===== config.mk =====
export PLATFORM = asap7
export DESIGN_NAME = frame_scan_pipe
export DESIGN_NICKNAME = d
export VERILOG_FILES = /design/src/rtl/frame_scan_pipe.sv
export SDC_FILE = /design/constraint.sdc
export NUM_CORES = 1
export LEC_CHECK = 0
export BUFFER_PORTS_ARGS = -buffer_cell BUFx3_ASAP7_75t_R
export CAP_MARGIN = 20
export CORE_ASPECT_RATIO = 0.8
export CORE_MARGIN = 1.5
export CORE_UTILIZATION = 62
export CORNER = TC
export CTS_CLUSTER_SIZE = 30
export DETAILED_ROUTE_END_ITERATION = 10
export HOLD_SLACK_MARGIN = 6.0
export PLACE_DENSITY = 0.86
export SYNTH_ARGS = -nofsm -noshare
export SYNTH_HDL_FRONTEND = slang
export SYNTH_SLANG_ARGS = --single-unit
export TNS_END_PERCENT = 10

===== constraint.sdc =====
# times in ps, capacitances in fF
create_clock -name clk -period 535 [get_ports clk]
set_input_delay 26.75 -clock clk [delete_from_list [all_inputs] [get_ports clk]]
set_output_delay 26.75 -clock clk [all_outputs]
set_load 3 [all_outputs]

===== src/rtl/frame_scan_pipe.sv =====
// Pixel scan generator and framebuffer writer: sweeps (x, y) through an external shader, aligns results, writes SRAM.
// Optional macro SWAP_ON_VSYNC_EN: the double-buffer swap waits for a synchronised vsync rising edge.
module frame_scan_pipe #(
   parameter int H_RES      = 800,
   parameter int V_RES      = 600,
   parameter int PIPE_DEPTH = 3,
   parameter int XW         = 10,
   parameter int YW         = 10,
   parameter int ADDR_W     = 19
) (
   input  logic              clk,
   input  logic              reset_btn,
   input  logic              draw_req,
   input  logic              vsync,
   output logic [XW-1:0]     pix_x,
   output logic [YW-1:0]     pix_y,
   output logic              pix_valid,
   output logic              pipe_stall,
   input  logic [23:0]       shade_rgb,
   output logic              sram_wr_en,
   output logic [ADDR_W-1:0] sram_wr_addr,
   output logic [31:0]       sram_wr_data,
   input  logic              sram_wr_ready,
   output logic              wr_addr_offset,
   output logic              rd_addr_offset,
   output logic              busy,
   output logic              frame_done
);

   // state   | meaning
   // S_IDLE  | waiting for draw_req
   // S_SCAN  | issuing one pixel per advancing cycle
   // S_DRAIN | flushing the pipeline until the last write is accepted
   // S_SWAP  | toggling buffer offsets, pulsing frame_done
   localparam logic [1:0] S_IDLE  = 2'd0;
   localparam logic [1:0] S_SCAN  = 2'd1;
   localparam logic [1:0] S_DRAIN = 2'd2;
   localparam logic [1:0] S_SWAP  = 2'd3;

   if (longint'(H_RES) * longint'(V_RES) > (longint'(1) << ADDR_W)) begin : g_addr_chk
      $error("frame_scan_pipe: H_RES*V_RES does not fit in ADDR_W");
   end
   if (PIPE_DEPTH < 1) begin : g_depth_chk
      $error("frame_scan_pipe: PIPE_DEPTH must be at least 1");
   end

   logic [1:0]            state;
   logic [XW-1:0]         x_cnt;
   logic [YW-1:0]         y_cnt;
   logic [ADDR_W-1:0]     addr_cnt;
   logic [PIPE_DEPTH-1:0] v_pipe;
   logic [ADDR_W-1:0]     a_pipe [PIPE_DEPTH];
   logic                  advance;
   logic                  last_pix;
   logic                  pipe_empty;
   logic                  swap_go;

   assign advance    = !(sram_wr_en && !sram_wr_ready);
   assign pipe_stall = !advance;
   assign pix_valid  = v_pipe[0];
   assign busy       = (state != S_IDLE);
   assign last_pix   = (x_cnt == XW'(H_RES - 1)) && (y_cnt == YW'(V_RES - 1));
   assign pipe_empty = (v_pipe == '0) && !sram_wr_en;

`ifdef SWAP_ON_VSYNC_EN
   logic vs_s1, vs_s2, vs_s3;

   always_ff @(posedge clk) begin
      if (reset_btn) begin
         vs_s1 <= 1'b0;
         vs_s2 <= 1'b0;
         vs_s3 <= 1'b0;
      end else begin
         vs_s1 <= vsync;
         vs_s2 <= vs_s1;
         vs_s3 <= vs_s2;
      end
   end

   assign swap_go = vs_s2 && !vs_s3;
`else
   logic unused_vsync;
   assign unused_vsync = vsync;
   assign swap_go      = 1'b1;
`endif

   always_ff @(posedge clk) begin
      if (reset_btn) begin
         state          <= S_IDLE;
         x_cnt          <= '0;
         y_cnt          <= '0;
         addr_cnt       <= '0;
         v_pipe         <= '0;
         for (int i = 0; i < PIPE_DEPTH; i++) a_pipe[i] <= '0;
         pix_x          <= '0;
         pix_y          <= '0;
         sram_wr_en     <= 1'b0;
         sram_wr_addr   <= '0;
         sram_wr_data   <= '0;
         wr_addr_offset <= 1'b1;
         rd_addr_offset <= 1'b0;
         frame_done     <= 1'b0;
      end else begin
         frame_done <= 1'b0;

         // Every stage, including the shader outside, moves only on advance.
         if (advance) begin
            v_pipe[0] <= (state == S_SCAN);
            if (state == S_SCAN) begin
               pix_x     <= x_cnt;
               pix_y     <= y_cnt;
               a_pipe[0] <= addr_cnt;
            end
            for (int i = 1; i < PIPE_DEPTH; i++) begin
               v_pipe[i] <= v_pipe[i-1];
               a_pipe[i] <= a_pipe[i-1];
            end
            sram_wr_en <= v_pipe[PIPE_DEPTH-1];
            if (v_pipe[PIPE_DEPTH-1]) begin
               sram_wr_addr <= a_pipe[PIPE_DEPTH-1];
               sram_wr_data <= {8'h00, shade_rgb};
            end
         end

         case (state)
            S_IDLE: begin
               if (draw_req) begin
                  state    <= S_SCAN;
                  x_cnt    <= '0;
                  y_cnt    <= '0;
                  addr_cnt <= '0;
               end
            end
            S_SCAN: begin
               if (advance) begin
                  addr_cnt <= addr_cnt + ADDR_W'(1);
                  if (x_cnt == XW'(H_RES - 1)) begin
                     x_cnt <= '0;
                     y_cnt <= y_cnt + YW'(1);
                  end else begin
                     x_cnt <= x_cnt + XW'(1);
                  end
                  if (last_pix) state <= S_DRAIN;
               end
            end
            S_DRAIN: begin
               if (pipe_empty) state <= S_SWAP;
            end
            default: begin
               if (swap_go) begin
                  wr_addr_offset <= !wr_addr_offset;
                  rd_addr_offset <= !rd_addr_offset;
                  frame_done     <= 1'b1;
                  state          <= S_IDLE;
               end
            end
         endcase
      end
   end

endmodule


==> reports/qor.yml, run 1 <==
global_routing:
  grt_usage_pct: 8.67
  grt_first_pass_wirelength_um: 2950
  grt_overflow: 0
  maximum_number_of_pins_on_one_net_before_global_route_repair: 85
  grt_pass1_vias: 6240
cells_and_area:
  nets: 921
  drive_above_1_share_pct: 38.8
  n_antenna_cell: 0
  syn2layout_area_growth_pct: 15.7
  most-common-layout-cells: "168 x DFFHQNx1_ASAP7_75t_R, 127 x INVx1_ASAP7_75t_R, 122 x OA211x2_ASAP7_75t_R"
  final_common_cell: "DFFHQNx1_ASAP7_75t_R"
critical_path:
  ff2ff_path_depth: 6
  timing.critical_path.fanout_max: 68
  timing.critical_path.arrival_ps: 420
  crit_end: "pipe_stall"
  reg2reg_from: "state[0]"
  rr_endpoint: "x_cnt[1]"
  cp-start-kind: "flip-flop"
  startpoint: "sram_wr_en"
  timing.critical_path.required_ps: 508
  path_class: "reg2out"
  reg2reg_slack_ps: 171
  kind_of_end_point_of_the_critical_path: "output port"
route:
  initialDrtViolationCount: 231
  route.final.wire_length_um: 1810
  drc: 0
  dr_total_vias: 7029
  wl_per_cell_um: 1.83
  antenna_violating_nets_post_route: 0
  dr.pass1.iters: 4
  avgViaCountPerCell: 7.11
clock_tree:
  clk_transition_reported_paths_ps: 17
  cts-resized-gates: 0
  cts_max_path_buffers: 2
  cts_post_setup_buffers_inserted: 0
  worst_skew_pair.late_latency_ps: 85
  ctsRootBufferMaster: "BUFx4_ASAP7_75t_R"
  holdBufCountCts: 36
  cts_buffers: 17
  cts_num_sinks: 168
  cts_htree_levels: 4
  tritoncts: "done"
die:
  fp.dieArea_um2: 252
  core-area_um2: 163
  ioPinCount: 107
  die_height_um: 14.5
  die-width_um: 17.4
  floorplan.initialDensity_pct: 63.1
  num_rows: 42
place:
  io_buffers: 97
  gp_congestion: 0.533
  detailed_place_hpwl_um: 1190
synthesis:
  synthCells: 786
  postSynthRegisterBits: 168
  netlist_area_before_placement_um2: 103
  synth.area.top_cells: "DFFHQNx1_ASAP7_75t_R 48%, OA211x2_ASAP7_75t_R 14%, NAND2x1_ASAP7_75t_R 8.8%"
  netlist-cell-type-count: 30
  ys_seq_area_share_pct: 47.7
  yosysWarningCount: 1
  synth_area_leader_cell: "DFFHQNx1_ASAP7_75t_R"
  synth_area_per_cell_um2: 0.131
  netlist.area_leader.share_pct: 47.7
sta:
  finalHoldViolCount: 0
  timing.final.crit_share_pct: 83.4
  max_freq_ghz: 2.24
  max-slew-margin-rel_pct: 33.3
  report.final.setup_viol: 0
  whs_ps: 8.02
  grt_setup_unrepaired: "false"
  finClkSkew_ps: 5.82
  worst_pin_slew_ps: 213
  final_max_slew_viol_count: 0
  fin_setup_tns_ps: 0
  final_period_minus_worst_setup_slack_ps: 446
hold_path:
  worstHoldStart: "shade_rgb[4]"
  timing.hold.worst.class: "in2reg"
pwr:
  total_leakage_power_nw: 115
  power.ir.vdd_worst_v: 0.00406
  pwr_density_cell_mw_per_mm2: 7040
job:
  maxCapViolations: 0
status:
  run_status: "completed"
per-layer routing:
metal / global-route usage (%) / wire length, um
M7: 0 / 0
M6: 0 / 0
M5: 2.01 / 52
M4: 2.93 / 172
M3: 16.4 / 847
M2: 21.0 / 739
logic make-up (layout without fill, tap and decap cells):
logic type	after synthesis	count (layout)	synth area share (%)
buf+inv	198	309	10.6
simple gates	227	227	19.8
other cells	1	8	0.0426
compound gates	186	186	20.9
flops	168	168	47.7
xor+xnor	6	6	0.936
stage by stage:
stage	worst slack, ps	util (%)	cells	area [um2]	total power [mW]
after floorplan	234	-	793	103	0.485
after CTS	98.9	72.6	979	118	0.838
final	88.6	73.0	988	119	0.837
after detailed placement	180	67.2	912	109	0.504
after global placement	186	67.2	912	109	0.503
after global routing	79.1	73.0	988	119	0.855
layout make-up:
cell class / instances / area, um2
flip-flops and latches: 168 / 49.0
fillers: 693 / 44.0
multi-input cells: 419 / 42.8
repair buffers: 149 / 12.4
inverters: 129 / 5.67
clock buffers: 20 / 4.36
well taps: 84 / 2.45
clock inverters: 11 / 1.84
tie cells: 8 / 0.350
sequential cells by signal (all words and copies together) (netlist names), 2 cells and up:
name          cells
pix_x            10
sram_wr_addr     19
v_pipe            3
pix_y            10
x_cnt            10
state             2
sram_wr_data     24
addr_cnt         19
a_pipe           57
y_cnt            10
synthesized netlist by cell type:
library cell,count
AO21x2_ASAP7_75t_R,1
OA211x2_ASAP7_75t_R,122
AND3x2_ASAP7_75t_R,1
NOR2x1_ASAP7_75t_R,6
XOR2x2_ASAP7_75t_R,1
DFFHQNx1_ASAP7_75t_R,168
OR2x2_ASAP7_75t_R,7
OAI21x1_ASAP7_75t_R,23
BUFx3_ASAP7_75t_R,1
XNOR2x2_ASAP7_75t_R,5
TIELOx1_ASAP7_75t_R,1
INVx1_ASAP7_75t_R,129
AND3x1_ASAP7_75t_R,19
AO211x2_ASAP7_75t_R,1
AO21x1_ASAP7_75t_R,6
OR3x1_ASAP7_75t_R,58
OR4x1_ASAP7_75t_R,11
AND4x1_ASAP7_75t_R,5
NAND2x1_ASAP7_75t_R,103
AOI211x1_ASAP7_75t_R,1
BUFx6f_ASAP7_75t_R,3
NOR3x1_ASAP7_75t_R,1
AND5x1_ASAP7_75t_R,2
OA221x2_ASAP7_75t_R,1
AND2x2_ASAP7_75t_R,10
AO32x1_ASAP7_75t_R,1
OA21x2_ASAP7_75t_R,20
BUFx2_ASAP7_75t_R,65
OR5x1_ASAP7_75t_R,4
AOI21x1_ASAP7_75t_R,10
report_power, final:
part           internal (mW)  leakage [nW]  switching (mW)  total, mW
logic                 0.0445          69.2          0.0482     0.0927
registers              0.395          37.2         0.00987      0.405
clock network          0.185          8.13           0.155      0.339
worst max-delay path, cell delays in order, from the launching register on:
cell	delay [ps]
DFFHQNx1_ASAP7_75t_R	65
OR2x2_ASAP7_75t_R	31
BUFx3_ASAP7_75t_R	50
INVx2_ASAP7_75t_R	27
BUFx3_ASAP7_75t_R	74
BUFx3_ASAP7_75t_R	49
how the worst min path moves through the flow:
stage,end,slack [ps],depth (start not counted)
floorplan,x_cnt[6],55,2
global placement,sram_wr_en,55,2
detailed placement,sram_wr_en,54,2
CTS,sram_wr_data[3],6,4
global route,sram_wr_data[4],6,4
finish,sram_wr_data[4],8,4
(Power assumes the default switching activity.)
==> run 2, diff against run 1 <==
- ABC_AREA: unset -> 1
- CORE_UTILIZATION: 62 -> 58
- PLACE_DENSITY: 0.86 -> 0.81
- clock period: 535 -> 460 ps (I/O delays scaled with it)
==> reports/qor.yml, run 2 <==
synthesis:
  synth_area_per_cell_um2: 0.128
  postSynthRegisterBits: 168
  ys_seq_area_share_pct: 46.7
  synth.top_cells.by_count: "186 x INVx1_ASAP7_75t_R, 168 x DFFHQNx1_ASAP7_75t_R, 78 x AO22x1_ASAP7_75t_R"
  netlist_area_before_placement_um2: 105
  synth_area_leader_cell: "DFFHQNx1_ASAP7_75t_R"
  netlist.area_leader.share_pct: 46.7
  synthCells: 817
  dominantRegCellSynth: "DFFHQNx1_ASAP7_75t_R"
  postSynth.asyncResetShare_pct: 0
  netlist-cell-type-count: 29
  yosysMostFrequentCell: "INVx1_ASAP7_75t_R"
  synth.area.top_cells: "DFFHQNx1_ASAP7_75t_R 47%, AO22x1_ASAP7_75t_R 9.8%, INVx1_ASAP7_75t_R 7.8%"
  yosysWarningCount: 1
sta:
  max-slew-margin-rel_pct: 37.4
  finClkSkew_ps: 6.07
  grt_setup_unrepaired: "false"
  max_freq_ghz: 2.86
  finalHoldViolCount: 0
  report.final.setup_viol: 0
  final_max_slew_viol_count: 0
  worst_pin_slew_ps: 200
  final_period_minus_worst_setup_slack_ps: 349
  fin_setup_tns_ps: 0
  timing.final.crit_share_pct: 75.9
clock_tree:
  cts_max_path_buffers: 2
  cts_buffers: 17
  cts_post_setup_buffers_inserted: 0
  worst_skew_pair.late_latency_ps: 86
  cts_htree_levels: 4
  cts_num_sinks: 168
  ctsRootBufferMaster: "BUFx4_ASAP7_75t_R"
  tritoncts: "done"
  clk_transition_reported_paths_ps: 17
global_routing:
  maximum_number_of_pins_on_one_net_before_global_route_repair: 47
  grt_usage_pct: 8.29
  grt_pass1_vias: 6355
  grt_first_pass_wirelength_um: 3000
  grt_overflow: 0
pwr:
  power_frac_clock_pct: 37.8
  switching_share_pct: 30.5
  p_comb_share_pct: 19.2
  total_leakage_power_nw: 114
  power.ir.vdd_worst_v: 0.00381
  total_power_mw: 1.12
  pwr_density_cell_mw_per_mm2: 9060
  p_sw_mw: 0.343
  p_int_mw: 0.781
  seqPwrFrac_pct: 43.0
place:
  detailed_place.area_um2: 113
  io_buffers: 97
  gp_congestion: 0.536
  detailed_place_hpwl_um: 1230
critical_path:
  kind_of_end_point_of_the_critical_path: "flip-flop"
  crit_end: "y_cnt[1]"
  ff2ff_path_depth: 7
  startpoint: "state[0]"
  reg2reg_from: "state[0]"
  cp-start-kind: "flip-flop"
  path_class: "reg2reg"
  timing.critical_path.fanout_max: 11
  timing.critical_path.arrival_ps: 420
  reg2reg_slack_ps: 111
  timing.critical_path.required_ps: 531
  rr_endpoint: "y_cnt[1]"
cells_and_area:
  sequential_cell_area_um2: 49.0
  final_common_cell: "INVx1_ASAP7_75t_R"
  nets: 980
  layout_top_registers: "a_pipe x57, sram_wr_data x24"
  most-common-layout-cells: "186 x INVx1_ASAP7_75t_R, 168 x DFFHQNx1_ASAP7_75t_R, 105 x BUFx3_ASAP7_75t_R"
  syn2layout_area_growth_pct: 18.5
  top_register: "a_pipe"
  largest_register_ffs: 57
  design_area_um2: 124
  multiInputGateArea_um2: 43.7
  n_fill_cell: 869
  drive_above_1_share_pct: 28.4
  n_antenna_cell: 0
die:
  floorplan.initialDensity_pct: 58.8
  die_height_um: 15.0
  ioPinCount: 107
  core-area_um2: 178
  die-width_um: 18.0
  fp.dieArea_um2: 271
  num_rows: 44
job:
  maxCapViolations: 0
route:
  m3RoutedLength_um: 830
  antenna_violating_nets_post_route: 0
  dr_total_vias: 6906
  initialDrtViolationCount: 165
  dr.pass1.iters: 4
  m4WireLength_um: 147
  wl_per_cell_um: 1.71
  wl_m2_um: 770
  drc: 0
  route.final.wire_length_um: 1800
  avgViaCountPerCell: 6.56
hold_path:
  timing.hold.worst.class: "in2reg"
status:
  run_status: "completed"
run 2: power by group through the flow:
stage / logic [mW] / clock network (mW) / registers (mW)
finish: 0.216 / 0.425 / 0.483
global route: 0.228 / 0.441 / 0.484
CTS: 0.217 / 0.428 / 0.484
detailed placement: 0.209 / 0 / 0.500
global placement: 0.208 / 0 / 0.499
floorplan: 0.183 / 0 / 0.496
run 2: worst max-delay path, cell delays in order (launching register included):
cell	delay, ps
DFFHQNx1_ASAP7_75t_R	82
INVx4_ASAP7_75t_R	19
NAND2x2_ASAP7_75t_R	39
OAI22x1_ASAP7_75t_R	51
OAI21x1_ASAP7_75t_R	50
INVx3_ASAP7_75t_R	39
AO21x1_ASAP7_75t_R	38
NOR2x2_ASAP7_75t_R	10
run 2: what timing repair did:
item	4_1_cts	5_1_grt
endpoints found under the setup margin	0	0
endpoints found under the hold margin	35	0
hold buffers	52	0
gates resized for setup	0	0
run 2: kinds of logic (layout without fill, tap and decap cells):
group / count (synthesis) / in the layout / share of synthesized area, %
XOR/XNOR: 1 / 1 / 0.153
other: 1 / 8 / 0.0417
flip-flops: 168 / 168 / 46.7
buffers and inverters: 238 / 378 / 11.6
AND/OR/NAND/NOR: 212 / 212 / 18.9
AO/OA/AOI/OAI: 197 / 197 / 22.5
run 2: cell type report:
type,instances,area share (%)
sequential,168,39.4
multi-input combinational,410,35.2
timing repair buffer,157,10.4
inverter,189,6.72
clock buffer,22,3.84
tap,88,2.07
clock inverter,10,2.05
tie,8,0.282
run 2: how the worst min path moves through the flow:
| stage | from | end | cells after the start |
|---|---|---|---|
| after floorplan | reset_btn | x_cnt[9] | 2 |
| after global placement | y_cnt[8] | y_cnt[8] | 1 |
| after detailed placement | y_cnt[8] | y_cnt[8] | 1 |
| after CTS | reset_btn | addr_cnt[16] | 4 |
| after global routing | reset_btn | x_cnt[0] | 4 |
| final | reset_btn | y_cnt[6] | 4 |
run 2: per-layer routing:
| metal | track usage [%] | part of all wire (%) |
|---|---|---|
| M5 | 2.15 | 2.7 |
| M7 | 0 | 0 |
| M2 | 20.0 | 43 |
| M3 | 15.6 | 46 |
| M4 | 2.75 | 8.2 |
| M6 | 0 | 0 |
run 2: per-stage QoR:
step	util (%)	cells	hold WS [ps]	setup slack [ps]
2_1_floorplan	-	824	50.4	176
3_5_place_dp	63.4	968	53.8	110
3_3_place_gp	63.4	968	53.0	112
5_1_grt	69.7	1052	10.4	95.9
6_report	69.7	1052	10.3	111
4_1_cts	69.7	1052	10.0	110
